[config.mk]
export PLATFORM = asap7
export DESIGN_NAME = nts_api_arbiter_flat
export DESIGN_NICKNAME = d
export VERILOG_FILES = /design/src/rtl/nts_api_arbiter_if.sv /design/src/rtl/nts_api_arbiter.sv /design/src/flat_wrapper.sv
export SDC_FILE = /design/constraint.sdc
export NUM_CORES = 1
export LEC_CHECK = 0
export BUFFER_PORTS_ARGS = -buffer_cell BUFx2_ASAP7_75t_R
export CAP_MARGIN = 20
export CORE_ASPECT_RATIO = 1.25
export CORE_UTILIZATION = 50
export CORNER = WC
export DETAILED_ROUTE_END_ITERATION = 16
export PLACE_DENSITY = 0.79
export SLEW_MARGIN = 20
export SYNTH_ARGS = -nofsm -noshare
export SYNTH_HDL_FRONTEND = slang
export SYNTH_SLANG_ARGS = --single-unit
export TNS_END_PERCENT = 5
[constraint.sdc]
# times in ps, capacitances in fF
create_clock -name i_clk -period 710 [get_ports i_clk]
set_clock_uncertainty 5 [all_clocks]
set_input_delay 0 -clock i_clk [delete_from_list [all_inputs] [get_ports i_clk]]
set_output_delay 0 -clock i_clk [all_outputs]
set_load 2 [all_outputs]
[src/rtl/nts_api_arbiter_if.sv]
// Bundle of the two requester ports and the downstream API port of nts_api_arbiter.
// The slave modport is the arbiter's view; master is the requester/downstream side.
`timescale 1ns/1ps
interface nts_api_arbiter_if;
    logic        i_req0_cs;
    logic        i_req0_we;
    logic [11:0] i_req0_address;
    logic [31:0] i_req0_write_data;
    logic        o_req0_ack;
    logic [31:0] o_req0_read_data;
    logic        o_req0_error;

    logic        i_req1_cs;
    logic        i_req1_we;
    logic [11:0] i_req1_address;
    logic [31:0] i_req1_write_data;
    logic        o_req1_ack;
    logic [31:0] o_req1_read_data;
    logic        o_req1_error;

    logic        o_api_cs;
    logic        o_api_we;
    logic [11:0] o_api_address;
    logic [31:0] o_api_write_data;
    logic [31:0] i_api_read_data;
    logic        i_api_read_data_valid;
    logic        i_api_busy;

    logic        o_busy;

    modport slave (
        input  i_req0_cs, i_req0_we, i_req0_address, i_req0_write_data,
        output o_req0_ack, o_req0_read_data, o_req0_error,
        input  i_req1_cs, i_req1_we, i_req1_address, i_req1_write_data,
        output o_req1_ack, o_req1_read_data, o_req1_error,
        output o_api_cs, o_api_we, o_api_address, o_api_write_data,
        input  i_api_read_data, i_api_read_data_valid, i_api_busy,
        output o_busy
    );

    modport master (
        output i_req0_cs, i_req0_we, i_req0_address, i_req0_write_data,
        input  o_req0_ack, o_req0_read_data, o_req0_error,
        output i_req1_cs, i_req1_we, i_req1_address, i_req1_write_data,
        input  o_req1_ack, o_req1_read_data, o_req1_error,
        input  o_api_cs, o_api_we, o_api_address, o_api_write_data,
        output i_api_read_data, i_api_read_data_valid, i_api_busy,
        input  o_busy
    );
endinterface

[src/rtl/nts_api_arbiter.sv]
// Two-requester round-robin arbiter in front of a single downstream API port,
// with per-transaction timeout that returns TIMEOUT_DATA and flags an error.
`timescale 1ns/1ps
module nts_api_arbiter #(
    parameter int unsigned TIMEOUT_CYCLES = 255,
    parameter logic [31:0] TIMEOUT_DATA   = 32'hDEAD_BEEF
) (
    input  logic                i_clk,
    input  logic                i_areset,
    nts_api_arbiter_if.slave    bus
);

    typedef enum logic [1:0] {
        ST_IDLE  = 2'd0,
        ST_ISSUE = 2'd1,
        ST_WAIT  = 2'd2,
        ST_RESP  = 2'd3
    } state_t;

    // Counter value seen during the last permitted WAIT cycle.
    localparam logic [15:0] TMO_LAST = 16'(TIMEOUT_CYCLES - 32'd1);

    state_t      state_r;
    logic        prio_r;
    logic        grant_r;
    logic [15:0] cnt_r;
    logic        seen_r;
    logic [31:0] cap_data_r;

    logic        api_cs_r;
    logic        api_we_r;
    logic [11:0] api_addr_r;
    logic [31:0] api_wdata_r;
    logic        ack0_r;
    logic        ack1_r;
    logic [31:0] rdata0_r;
    logic [31:0] rdata1_r;
    logic        err0_r;
    logic        err1_r;
    logic        busy_r;

    logic        req_any_s;
    logic        grant_s;
    logic        we_s;
    logic [11:0] addr_s;
    logic [31:0] wdata_s;
    logic        seen_s;
    logic [31:0] rdata_s;
    logic        done_s;
    logic        tmo_s;
    logic [31:0] resp_data_s;
    logic        resp_err_s;

    // Round-robin grant and granted-command select for the IDLE state.
    always_comb begin
        req_any_s = bus.i_req0_cs | bus.i_req1_cs;
        if (bus.i_req0_cs && bus.i_req1_cs) begin
            grant_s = prio_r;
        end else if (bus.i_req1_cs) begin
            grant_s = 1'b1;
        end else begin
            grant_s = 1'b0;
        end
        if (grant_s) begin
            we_s    = bus.i_req1_we;
            addr_s  = bus.i_req1_address;
            wdata_s = bus.i_req1_write_data;
        end else begin
            we_s    = bus.i_req0_we;
            addr_s  = bus.i_req0_address;
            wdata_s = bus.i_req0_write_data;
        end
    end

    // WAIT-state completion decode; a valid pulse in the exit cycle counts immediately.
    always_comb begin
        seen_s = seen_r | bus.i_api_read_data_valid;
        if (bus.i_api_read_data_valid) begin
            rdata_s = bus.i_api_read_data;
        end else begin
            rdata_s = cap_data_r;
        end
        done_s = ~bus.i_api_busy & (api_we_r | seen_s);
        tmo_s  = (cnt_r == TMO_LAST);
        if (done_s) begin
            if (api_we_r) begin
                resp_data_s = 32'd0;
            end else begin
                resp_data_s = rdata_s;
            end
            resp_err_s = 1'b0;
        end else begin
            resp_data_s = TIMEOUT_DATA;
            resp_err_s  = 1'b1;
        end
    end

    // Transaction FSM; every output is registered alongside the state it belongs to.
    always_ff @(posedge i_clk or posedge i_areset) begin
        if (i_areset) begin
            state_r     <= ST_IDLE;
            prio_r      <= 1'b0;
            grant_r     <= 1'b0;
            cnt_r       <= 16'd0;
            seen_r      <= 1'b0;
            cap_data_r  <= 32'd0;
            api_cs_r    <= 1'b0;
            api_we_r    <= 1'b0;
            api_addr_r  <= 12'd0;
            api_wdata_r <= 32'd0;
            ack0_r      <= 1'b0;
            ack1_r      <= 1'b0;
            rdata0_r    <= 32'd0;
            rdata1_r    <= 32'd0;
            err0_r      <= 1'b0;
            err1_r      <= 1'b0;
            busy_r      <= 1'b0;
        end else begin
            case (state_r)
                ST_IDLE: begin
                    if (req_any_s) begin
                        grant_r     <= grant_s;
                        prio_r      <= ~grant_s;
                        api_we_r    <= we_s;
                        api_addr_r  <= addr_s;
                        api_wdata_r <= wdata_s;
                        api_cs_r    <= 1'b1;
                        busy_r      <= 1'b1;
                        state_r     <= ST_ISSUE;
                    end else begin
                        state_r     <= ST_IDLE;
                    end
                end
                ST_ISSUE: begin
                    api_cs_r   <= 1'b0;
                    cnt_r      <= 16'd0;
                    seen_r     <= 1'b0;
                    cap_data_r <= 32'd0;
                    state_r    <= ST_WAIT;
                end
                ST_WAIT: begin
                    if (bus.i_api_read_data_valid) begin
                        cap_data_r <= bus.i_api_read_data;
                        seen_r     <= 1'b1;
                    end
                    // Normal completion wins over a coincident timeout via resp_*_s.
                    if (done_s || tmo_s) begin
                        if (grant_r) begin
                            ack1_r   <= 1'b1;
                            rdata1_r <= resp_data_s;
                            err1_r   <= resp_err_s;
                        end else begin
                            ack0_r   <= 1'b1;
                            rdata0_r <= resp_data_s;
                            err0_r   <= resp_err_s;
                        end
                        state_r <= ST_RESP;
                    end else begin
                        cnt_r   <= cnt_r + 16'd1;
                        state_r <= ST_WAIT;
                    end
                end
                ST_RESP: begin
                    ack0_r  <= 1'b0;
                    ack1_r  <= 1'b0;
                    busy_r  <= 1'b0;
                    state_r <= ST_IDLE;
                end
                default: begin
                    api_cs_r <= 1'b0;
                    ack0_r   <= 1'b0;
                    ack1_r   <= 1'b0;
                    busy_r   <= 1'b0;
                    state_r  <= ST_IDLE;
                end
            endcase
        end
    end

    assign bus.o_api_cs         = api_cs_r;
    assign bus.o_api_we         = api_we_r;
    assign bus.o_api_address    = api_addr_r;
    assign bus.o_api_write_data = api_wdata_r;
    assign bus.o_req0_ack       = ack0_r;
    assign bus.o_req0_read_data = rdata0_r;
    assign bus.o_req0_error     = err0_r;
    assign bus.o_req1_ack       = ack1_r;
    assign bus.o_req1_read_data = rdata1_r;
    assign bus.o_req1_error     = err1_r;
    assign bus.o_busy           = busy_r;

endmodule

[src/flat_wrapper.sv]
// flat-port wrapper written by rule: the top's interface ports become plain ports
module nts_api_arbiter_flat 
#(
    parameter int unsigned TIMEOUT_CYCLES = 255,
    parameter logic [31:0] TIMEOUT_DATA   = 32'hDEAD_BEEF
)
  (i_clk, i_areset, bus_i_req0_cs, bus_i_req0_we, bus_i_req0_address, bus_i_req0_write_data, bus_o_req0_ack, bus_o_req0_read_data, bus_o_req0_error, bus_i_req1_cs, bus_i_req1_we, bus_i_req1_address, bus_i_req1_write_data, bus_o_req1_ack, bus_o_req1_read_data, bus_o_req1_error, bus_o_api_cs, bus_o_api_we, bus_o_api_address, bus_o_api_write_data, bus_i_api_read_data, bus_i_api_read_data_valid, bus_i_api_busy, bus_o_busy);
  nts_api_arbiter_if bus_i ();
  input  logic i_clk;
  input  logic i_areset;
  input wire logic [$bits(bus_i.i_req0_cs)-1:0] bus_i_req0_cs;
  input wire logic [$bits(bus_i.i_req0_we)-1:0] bus_i_req0_we;
  input wire logic [$bits(bus_i.i_req0_address)-1:0] bus_i_req0_address;
  input wire logic [$bits(bus_i.i_req0_write_data)-1:0] bus_i_req0_write_data;
  output wire logic [$bits(bus_i.o_req0_ack)-1:0] bus_o_req0_ack;
  output wire logic [$bits(bus_i.o_req0_read_data)-1:0] bus_o_req0_read_data;
  output wire logic [$bits(bus_i.o_req0_error)-1:0] bus_o_req0_error;
  input wire logic [$bits(bus_i.i_req1_cs)-1:0] bus_i_req1_cs;
  input wire logic [$bits(bus_i.i_req1_we)-1:0] bus_i_req1_we;
  input wire logic [$bits(bus_i.i_req1_address)-1:0] bus_i_req1_address;
  input wire logic [$bits(bus_i.i_req1_write_data)-1:0] bus_i_req1_write_data;
  output wire logic [$bits(bus_i.o_req1_ack)-1:0] bus_o_req1_ack;
  output wire logic [$bits(bus_i.o_req1_read_data)-1:0] bus_o_req1_read_data;
  output wire logic [$bits(bus_i.o_req1_error)-1:0] bus_o_req1_error;
  output wire logic [$bits(bus_i.o_api_cs)-1:0] bus_o_api_cs;
  output wire logic [$bits(bus_i.o_api_we)-1:0] bus_o_api_we;
  output wire logic [$bits(bus_i.o_api_address)-1:0] bus_o_api_address;
  output wire logic [$bits(bus_i.o_api_write_data)-1:0] bus_o_api_write_data;
  input wire logic [$bits(bus_i.i_api_read_data)-1:0] bus_i_api_read_data;
  input wire logic [$bits(bus_i.i_api_read_data_valid)-1:0] bus_i_api_read_data_valid;
  input wire logic [$bits(bus_i.i_api_busy)-1:0] bus_i_api_busy;
  output wire logic [$bits(bus_i.o_busy)-1:0] bus_o_busy;
  assign bus_i.i_req0_cs = bus_i_req0_cs;
  assign bus_i.i_req0_we = bus_i_req0_we;
  assign bus_i.i_req0_address = bus_i_req0_address;
  assign bus_i.i_req0_write_data = bus_i_req0_write_data;
  assign bus_o_req0_ack = bus_i.o_req0_ack;
  assign bus_o_req0_read_data = bus_i.o_req0_read_data;
  assign bus_o_req0_error = bus_i.o_req0_error;
  assign bus_i.i_req1_cs = bus_i_req1_cs;
  assign bus_i.i_req1_we = bus_i_req1_we;
  assign bus_i.i_req1_address = bus_i_req1_address;
  assign bus_i.i_req1_write_data = bus_i_req1_write_data;
  assign bus_o_req1_ack = bus_i.o_req1_ack;
  assign bus_o_req1_read_data = bus_i.o_req1_read_data;
  assign bus_o_req1_error = bus_i.o_req1_error;
  assign bus_o_api_cs = bus_i.o_api_cs;
  assign bus_o_api_we = bus_i.o_api_we;
  assign bus_o_api_address = bus_i.o_api_address;
  assign bus_o_api_write_data = bus_i.o_api_write_data;
  assign bus_i.i_api_read_data = bus_i_api_read_data;
  assign bus_i.i_api_read_data_valid = bus_i_api_read_data_valid;
  assign bus_i.i_api_busy = bus_i_api_busy;
  assign bus_o_busy = bus_i.o_busy;
  nts_api_arbiter #(.TIMEOUT_CYCLES(TIMEOUT_CYCLES), .TIMEOUT_DATA(TIMEOUT_DATA)) u_core (.i_clk(i_clk), .i_areset(i_areset), .bus(bus_i));
endmodule
==> flow_metrics.env, run 1 <==
export IMPL_worstPathMaxFanout=28
export IMPL_start_kind="flop"
export IMPL_r2r_slack_ps=152
export IMPL_synth_area_per_cell_um2=0.132
export IMPL_die_w_um=16.6
export IMPL_drtIter0Drc=279
export IMPL_clock_sinks=168
export IMPL_drc=0
export IMPL_fin_crit_sh_pct=78.6
export IMPL_wl_m3_mm=2.02
export IMPL_cts_setup_buffers=0
export IMPL_portBuffers=242
export IMPL_grt_ovfl_total=0
export IMPL_dr_total_vias=12400
export IMPL_hold_viol=0
export IMPL_drv_slew=0
export IMPL_cts_root_buf="BUFx4"
export IMPL_yosysUniqueCellTypes=32
export IMPL_r2r_cells=6
export IMPL_hp_start="bus_i_api_read_data_valid"
export IMPL_yosys_warnings=1
export IMPL_cp_required_ps=796
export IMPL_boundaryPins=243
export IMPL_finalWirelength_mm=3.85
export IMPL_reg2reg_to="u_core.bus.o_req1_read_data[18]$_DFFE_PP0P_"
export IMPL_ant_nets=0
export IMPL_drv_cap=0
export IMPL_r2r_start="u_core.cnt_r[8]$_DFFE_PP0P_"
export IMPL_p_leak_nw=1840
export IMPL_hold_path_depth=6
export IMPL_worst_endpoint_arrival_ps=644
export IMPL_cts_buffer_depth=2
export IMPL_place_congestion=0.577
export IMPL_grt_pass1_vias=11400
export IMPL_cts_buffers=17
export IMPL_final_util_pct=70.9
export IMPL_synthesis_area_um2=133
export IMPL_startpoint="u_core.cnt_r[8]$_DFFE_PP0P_"
export IMPL_cts_tree="built"
export IMPL_seq_area_frac_synth_pct=47.8
export IMPL_die_y_um=20.3
export IMPL_syn_inst=1013
export IMPL_wl_m2_mm=1.15
export IMPL_wl_m4_um=534
export IMPL_dp_cells=1475
export IMPL_max_freq_mhz=1790
export IMPL_fin_nets=1823
export IMPL_antenna_cells=0
export IMPL_tns_ps=0
export IMPL_grt_max_degree=92
export IMPL_dieArea_um2=336
export IMPL_holdPathEnd="u_core.bus.o_req0_error$_DFFE_PP0P_"
export IMPL_clkLatencyLatePin_ps=125
export IMPL_num_rows=67
export IMPL_crit_type="flop to flop"
export IMPL_grt_pass1_wl_mm=5.74
export IMPL_worst_pin_slew_ps=227
export IMPL_htreeDepth=4
export IMPL_dr_pass1_iters=4
export IMPL_slew_headroom_pct=29.0
export IMPL_grt_setup_unrepaired="false"
export IMPL_status="completed"
export IMPL_layout_drive_gt1_share_pct=47.7
export IMPL_max_vdd_ir_drop_uv=2810
export IMPL_fillCellCount=1168
export IMPL_areaGrowthSynthToFinish_pct=39.9
export IMPL_ys_ff_latch=168
export IMPL_pwr_density_cell_nw_per_um2=6420
export IMPL_finalSetupViolCount=0
export IMPL_fin_crit_ps=558
export IMPL_fp_coreArea_um2=263
export IMPL_start_util_pct=50.7
export IMPL_cts_clk_slew_worst_paths_ps=26
export IMPL_hold_class="primary input to flop"
export IMPL_setup_worst_path_end_class="flop"
export IMPL_track_usage_pct=13.1
export IMPL_final_cells=1841
export IMPL_wl_per_cell_um=2.09
export IMPL_vias_per_cell=6.75
export IMPL_hpwl_mm=2.14
[cell usage after synthesis]
cell type | n | area share (%)
TIEHIx1 | 1 | 0.033
AO21x1 | 150 | 9.8
AND4x2 | 1 | 0.088
AO221x1 | 2 | 0.22
AND2x2 | 74 | 4.9
AOI21x1 | 46 | 4.0
AO21x2 | 1 | 0.077
DFFASRHQNx1 | 168 | 48
OR2x2 | 2 | 0.13
OR5x1 | 2 | 0.18
OR3x1 | 5 | 0.33
NOR3x1 | 1 | 0.12
OR4x1 | 5 | 0.38
INVx1 | 211 | 6.9
OA22x2 | 1 | 0.11
BUFx3 | 2 | 0.13
NAND2x1 | 55 | 3.6
BUFx2 | 99 | 5.4
AO211x2 | 1 | 0.18
AOI211x1 | 1 | 0.13
NOR2x1 | 8 | 0.53
OA21x2 | 52 | 4.0
OR4x2 | 1 | 0.088
AND3x1 | 12 | 0.79
AND5x1 | 2 | 0.18
OA211x2 | 48 | 4.2
AND4x1 | 4 | 0.31
AO22x1 | 16 | 1.6
OAI21x1 | 5 | 0.44
XOR2x2 | 1 | 0.12
AO32x1 | 33 | 2.9
AOI22x1 | 3 | 0.33
[per-stage QoR]
stage	area (µm²)	hold slack (ps)	setup WS, ps	total power [W]
global placement	156	57.5	175	0.000915
global route	186	0.00980	138	0.00123
detailed placement	157	58.2	167	0.000925
floorplan	141	26.9	233	0.000811
CTS	184	-25.2	160	0.00118
finish	186	6.01	152	0.00120
[how the worst max path moves through the flow]
stage                                                        to  slack (ps)  cells after the start
finish              u_core.bus.o_req1_read_data[18]$_DFFE_PP0P_         152                      6
global route        u_core.bus.o_req1_read_data[18]$_DFFE_PP0P_         138                      6
CTS                 u_core.bus.o_req1_read_data[18]$_DFFE_PP0P_         160                      6
detailed placement  u_core.bus.o_req1_read_data[18]$_DFFE_PP0P_         167                      6
global placement    u_core.bus.o_req1_read_data[18]$_DFFE_PP0P_         175                      6
floorplan                           u_core.cnt_r[9]$_DFFE_PP0P_         233                      6
[power breakdown]
group	switching, W	internal, W	total, W	leakage, nW
registers	0.0000529	0.000339	0.000392	389
logic	0.000316	0.000311	0.000628	1360
clock network	0.0000832	0.0000927	0.000176	92.2
total	0.000452	0.000743	0.00120	1840
[routing by layer]
layer	global-route usage [%]	share of wire, %
M7	0	0.16
M6	0	0.18
M5	3.25	3.5
M4	5.31	14
M3	28.3	52
M2	27.0	30
[cell type report]
class	instances	area (µm²)	share of cell area (%)
Timing Repair Buffer	597	44.4	23.8
Clock buffer	21	3.86	2.07
Sequential cell	168	63.7	34.2
Multi-Input combinational cell	532	52.9	28.4
Inverter	211	9.35	5.01
Tap cell	134	3.91	2.10
Tie cell	168	7.35	3.94
Clock inverter	10	0.875	0.469
[critical path: stages (launching register included)]
cell and delay [ps]:
DFFASRHQNx1 110, AND4x1 55, AND5x1 75, AO21x2 99, BUFx3 93, AO21x1 45
OA21x2 32
[cells by family after synthesis]
logic type,count (synthesis),synth area share (%)
compound gates,359,28.0
xor+xnor,1,0.120
buf+inv,312,12.5
flops,168,47.8
other cells,1,0.0328
simple gates,172,11.6
[state kept, by name, indices dropped and copies added, names as in the netlist, 2 cells and up]
| name | count |
|---|---|
| u_core.bus.o_api_address | 12 |
| u_core.bus.o_api_write_data | 32 |
| u_core.bus.o_req0_read_data | 32 |
| u_core.bus.o_req1_read_data | 32 |
| u_core.cap_data_r | 32 |
| u_core.cnt_r | 16 |
| u_core.state_r | 2 |
[placed cells by master (no fill, tap or decap), drive strengths merged, types with 2 or more instances in the layout]
cell,netlist,routed
BUF,101,618
INV,211,221
DFFASRHQN,168,168
TIEHI,1,168
AO21,151,151
AND2,74,74
NAND2,55,55
OA21,52,52
OA211,48,48
AOI21,46,46
AO32,33,33
AO22,16,16
AND3,12,12
NOR2,8,8
OR4,6,6
OR3,5,5
OAI21,5,5
AND4,5,5
AOI22,3,3
AND5,2,2
OR2,2,2
OR5,2,2
AO221,2,2
[timing repair]
item / 4_1_cts / 5_1_grt
endpoints found under the setup margin: 0 / 0
hold endpoints to repair: 239 / 30
hold buffers: 302 / 31
(Power assumes the default switching activity.)
==> run 2, diff against run 1 <==
clock period = 490 ps   (was 710 ps; I/O delays follow)
==> flow_metrics.env, run 2 (synthesized netlist as in run 1, its figures left out) <==
export IMPL_hold_class="primary input to flop"
export IMPL_final_cell_mix="611 x BUFx2, 208 x INVx1, 168 x DFFASRHQNx1, 168 x TIEHIx1, 148 x AO21x1"
export IMPL_drtIter0Drc=341
export IMPL_p_leak_nw=1850
export IMPL_pwr_density_cell_nw_per_um2=8910
export IMPL_htreeDepth=4
export IMPL_areaGrowthSynthToFinish_pct=41.6
export IMPL_die_w_um=16.6
export IMPL_grt_ovfl_total=0
export IMPL_finalHoldWorstSlack_ps=2.76
export IMPL_fin_nets=1850
export IMPL_worst_endpoint_arrival_ps=587
export IMPL_grt_pass1_wl_mm=5.80
export IMPL_setup_worst_path_end_class="flop"
export IMPL_fin_crit_ps=471
export IMPL_hold_viol=0
export IMPL_hpwl_mm=2.17
export IMPL_dieArea_um2=336
export IMPL_fin_crit_sh_pct=96.1
export IMPL_area_sequential_um2=63.7
export IMPL_dr_pass1_iters=4
export IMPL_crit_path_top_delay_cell="DFFASRHQNx1"
export IMPL_crit_type="flop to flop"
export IMPL_clock_sinks=168
export IMPL_multiInputGateArea_um2=53.0
export IMPL_num_rows=67
export IMPL_tns_ps=0
export IMPL_path_common_cell="OR4x1"
export IMPL_cts_buffers=17
export IMPL_cts_clk_slew_worst_paths_ps=25
export IMPL_max_vdd_ir_drop_uv=3480
export IMPL_critPathMaxStageDelay_ps=116
export IMPL_layout_drive_gt1_share_pct=48.6
export IMPL_cts_tree="built"
export IMPL_slew_headroom_pct=27.6
export IMPL_boundaryPins=243
export IMPL_fillCellCount=1153
export IMPL_track_usage_pct=13.3
export IMPL_finalSetupViolCount=0
export IMPL_start_util_pct=50.7
export IMPL_wl_per_cell_um=2.05
export IMPL_final_common_cell="BUFx2"
export IMPL_fp_coreArea_um2=263
export IMPL_dr_total_vias=12500
export IMPL_cts_buffer_depth=2
export IMPL_vias_per_cell=6.71
export IMPL_start_kind="flop"
export IMPL_ant_nets=0
export IMPL_grt_setup_unrepaired="false"
export IMPL_cp_required_ps=606
export IMPL_path_cells="OR4x1 > OR5x1 > OR4x1 > OA211x2 > AO21x2"
export IMPL_antenna_cells=0
export IMPL_drc=0
export IMPL_finalWirelength_mm=3.83
export IMPL_drv_slew=0
export IMPL_clkLatencyLatePin_ps=128
export IMPL_place_congestion=0.586
export IMPL_portBuffers=242
export IMPL_die_y_um=20.3
export IMPL_grt_max_degree=70
export IMPL_drv_cap=0
export IMPL_worst_pin_slew_ps=232
export IMPL_grt_pass1_vias=11600
export IMPL_cts_root_buf="BUFx4"
export IMPL_max_freq_mhz=2120
export IMPL_worstPathMaxFanout=5
export IMPL_status="completed"
==> run 2: cell types whose count changed in the layout (fill, tap and decap cells not counted), sizes merged <==
cell / previous run / this run
BUF: 618 / 648
INV: 221 / 219
==> run 2: critical path, delay by kind of cell (launching register included) <==
kind / cells / cell delay, ps
AOI/OAI and AO/OA: 2 / 94
and+or+nand+nor: 3 / 252
DFF: 1 / 116
==> run 2: per-layer routing <==
metal	routed length, µm	track usage, %	vias to the layer above
M2	1140	28.0	6571
M5	145	3.46	2
M1	-	-	4538
M3	1950	27.8	1255
M6	0	0	2
M4	592	5.44	165
M7	3	0	-
==> run 2: report_power, final <==
| group | switching, W | leakage [nW] | internal, W |
|---|---|---|---|
| clock network | 0.000120 | 105 | 0.000158 |
| logic | 0.000442 | 1350 | 0.000398 |
| registers | 0.0000717 | 389 | 0.000491 |
==> run 2: stage by stage <==
| stage | power, W | setup WS, ps | utilization [%] | instances | cell area, µm² |
|---|---|---|---|---|---|
| after detailed placement | 0.00134 | 22.5 | 60.1 | 1488 | 158 |
| final | 0.00168 | 19.2 | 71.8 | 1869 | 189 |
| after CTS | 0.00166 | 19.6 | 70.6 | 1827 | 186 |
| after global placement | 0.00133 | 27.4 | 60.1 | 1488 | 158 |
| after global routing | 0.00174 | 11.2 | 71.8 | 1869 | 189 |
| after floorplan | 0.00117 | 13.0 | - | 1180 | 141 |
==> run 2: final cells by class <==
| class | count | share of cell area, % |
|---|---|---|
| tie | 168 | 3.89 |
| inverter | 211 | 4.95 |
| clock inverter | 8 | 0.363 |
| timing repair buffer | 624 | 24.5 |
| multi-input combinational | 532 | 28.1 |
| clock buffer | 24 | 2.44 |
| sequential | 168 | 33.7 |
| tap | 134 | 2.07 |
==> run 2: final timing paths <==
path	from	to	slack, ps	cells past startpoint
max in group asynchronous	i_areset	u_core.bus.o_req0_read_data[6]$_DFFE_PP0P_	366	7
worst min-delay path	bus_i_api_read_data_valid	u_core.state_r[0]$_DFF_PP0_	3	5
worst min register to register	u_core.bus.o_api_write_data[2]$_DFFE_PP0P_	u_core.bus.o_api_write_data[2]$_DFFE_PP0P_	80	1
worst max-delay path	u_core.cnt_r[1]$_DFFE_PP0P_	u_core.cnt_r[15]$_DFFE_PP0P_	19	5
worst max register to register	u_core.cnt_r[1]$_DFFE_PP0P_	u_core.cnt_r[15]$_DFFE_PP0P_	19	5
min in group asynchronous	i_areset	u_core.bus.o_api_write_data[26]$_DFFE_PP0P_	30	7
==> run 2: timing repair <==
action | CTS | global route
hold buffers | 307 | 42
endpoints found under the hold margin | 223 | 30
setup buffers | 0 | 0
setup endpoints to repair | 0 | 27
==> run 3, diff against run 2 <==
SETUP_SLACK_MARGIN = 30.0   (was default)
==> flow_metrics.env, run 3 (synthesized netlist as in run 1, its figures left out) <==
export IMPL_status="completed"
export IMPL_boundaryPins=243
export IMPL_clock_sinks=168
export IMPL_grt_pass1_wl_mm=5.84
export IMPL_ant_nets=0
export IMPL_p_leak_nw=1890
export IMPL_seq_power_share_pct=33.0
export IMPL_slew_headroom_pct=27.3
export IMPL_p_sw_share_pct=37.7
export IMPL_start_util_pct=50.7
export IMPL_wl_m4_um=564
export IMPL_p_int_w=0.00106
export IMPL_track_usage_pct=13.4
export IMPL_max_freq_mhz=2180
export IMPL_highest_layer="M7"
export IMPL_setup_worst_path_end_class="flop"
export IMPL_hpwl_mm=2.17
export IMPL_max_vdd_ir_drop_uv=3450
export IMPL_fillCellCount=1186
export IMPL_areaGrowthSynthToFinish_pct=41.9
export IMPL_pwr_density_cell_nw_per_um2=9020
export IMPL_portBuffers=242
export IMPL_hp_start="bus_i_api_read_data_valid"
export IMPL_finalWirelength_mm=3.89
export IMPL_final_cell_mix="612 x BUFx2, 208 x INVx1, 168 x DFFASRHQNx1, 168 x TIEHIx1, 148 x AO21x1"
export IMPL_antenna_cells=0
export IMPL_dr_pass1_iters=4
export IMPL_tns_ps=0
export IMPL_cts_buffer_depth=2
export IMPL_start_kind="flop"
export IMPL_r2r_start="u_core.state_r[1]$_DFF_PP0_"
export IMPL_worstPathMaxFanout=24
export IMPL_num_rows=67
export IMPL_drc=0
export IMPL_worst_endpoint_arrival_ps=547
export IMPL_clkLatencyLatePin_ps=127
export IMPL_fin_crit_ps=460
export IMPL_hold_class="primary input to flop"
export IMPL_pwr_share_clk_pct=16.3
export IMPL_finalWorstSetupSlack_ps=30.4
export IMPL_dieArea_um2=336
export IMPL_wl_m2_mm=1.16
export IMPL_grt_setup_unrepaired="true"
export IMPL_vias_per_cell=6.73
export IMPL_switching_power_w=0.000643
export IMPL_crit_type="flop to flop"
export IMPL_combPwrFrac_pct=50.7
export IMPL_fin_nets=1854
export IMPL_wl_m3_mm=2.00
export IMPL_dr_total_vias=12600
export IMPL_drv_slew=0
export IMPL_layout_drive_gt1_share_pct=48.7
export IMPL_cts_tree="built"
export IMPL_place_area_um2=158
export IMPL_hold_viol=0
export IMPL_cts_buffers=17
export IMPL_dp_slack_ps=22.5
export IMPL_drv_cap=0
export IMPL_place_congestion=0.586
export IMPL_finalSetupViolCount=0
export IMPL_die_y_um=20.3
export IMPL_fin_crit_sh_pct=93.8
export IMPL_drtIter0Drc=390
export IMPL_worst_pin_slew_ps=233
export IMPL_final_common_cell="BUFx2"
export IMPL_final_util_pct=72.0
export IMPL_final_cell_area_um2=189
export IMPL_r2r_slack_ps=30
export IMPL_cp_required_ps=578
export IMPL_die_w_um=16.6
export IMPL_grt_ovfl_total=0
export IMPL_fp_coreArea_um2=263
export IMPL_wl_per_cell_um=2.08
export IMPL_startpoint="u_core.state_r[1]$_DFF_PP0_"
export IMPL_grt_pass1_vias=11700
export IMPL_grt_max_degree=70
export IMPL_finalPower_w=0.00171
export IMPL_cts_clk_slew_worst_paths_ps=25
export IMPL_cts_root_buf="BUFx4"
export IMPL_htreeDepth=4
-- run 3: cell type report --
type                            instances  area (µm²)  area share, %
Clock inverter                          8       0.685          0.362
Clock buffer                           24        4.61           2.44
Tap cell                              134        3.91           2.07
Tie cell                              168        7.35           3.89
Multi-Input combinational cell        532        53.0           28.0
Inverter                              211        9.35           4.94
Timing Repair Buffer                  628        46.5           24.6
Sequential cell                       168        63.7           33.7
-- run 3: critical path, cell delays in order, from the launching register on --
cell         delay (ps)
DFFASRHQNx1         126
INVx3                29
BUFx2                63
AND2x2               56
NAND2x1              18
BUFx3                66
OA21x2               53
-- run 3: power groups by stage --
stage | logic, W | registers (W) | clock network [W]
2_1_floorplan | 0.000620 | 0.000554 | 0
3_3_place_gp | 0.000772 | 0.000561 | 0
3_5_place_dp | 0.000780 | 0.000563 | 0
4_1_cts | 0.000839 | 0.000558 | 0.000279
5_1_grt | 0.000906 | 0.000568 | 0.000289
6_report | 0.000865 | 0.000563 | 0.000278
-- run 3: what timing repair did --
item	4_1_cts	5_1_grt
endpoints found under the setup margin	50	96
setup buffers	0	9
hold buffers	305	39
pin swaps	0	6
cloned	0	0
endpoints found under the hold margin	223	22
-- run 3: per-stage QoR --
stage	std cells	hold WS, ps
detailed placement	1488	48.3
CTS	1825	-51.4
global route	1873	-0.0333
finish	1873	4.14
global placement	1488	46.1
floorplan	1180	26.9
-- run 3: per-layer routing --
layer  GRT usage (%)  vias up
M1                 -     4546
M2              27.8     6622
M3              27.8     1279
M4              5.34      161
M5              4.46        2
M6                 0        2
M7                 0        -
-- run 3: final timing paths --
check / to / cells after the start
worst max-delay path: u_core.bus.o_req0_read_data[19]$_DFFE_PP0P_ / 6
worst min-delay path: u_core.state_r[0]$_DFF_PP0_ / 5
worst max register to register: u_core.bus.o_req0_read_data[19]$_DFFE_PP0P_ / 6
worst min register to register: u_core.bus.o_api_write_data[13]$_DFFE_PP0P_ / 1
max in group asynchronous: u_core.bus.o_req0_read_data[6]$_DFFE_PP0P_ / 7
min in group asynchronous: u_core.bus.o_api_write_data[30]$_DFFE_PP0P_ / 7
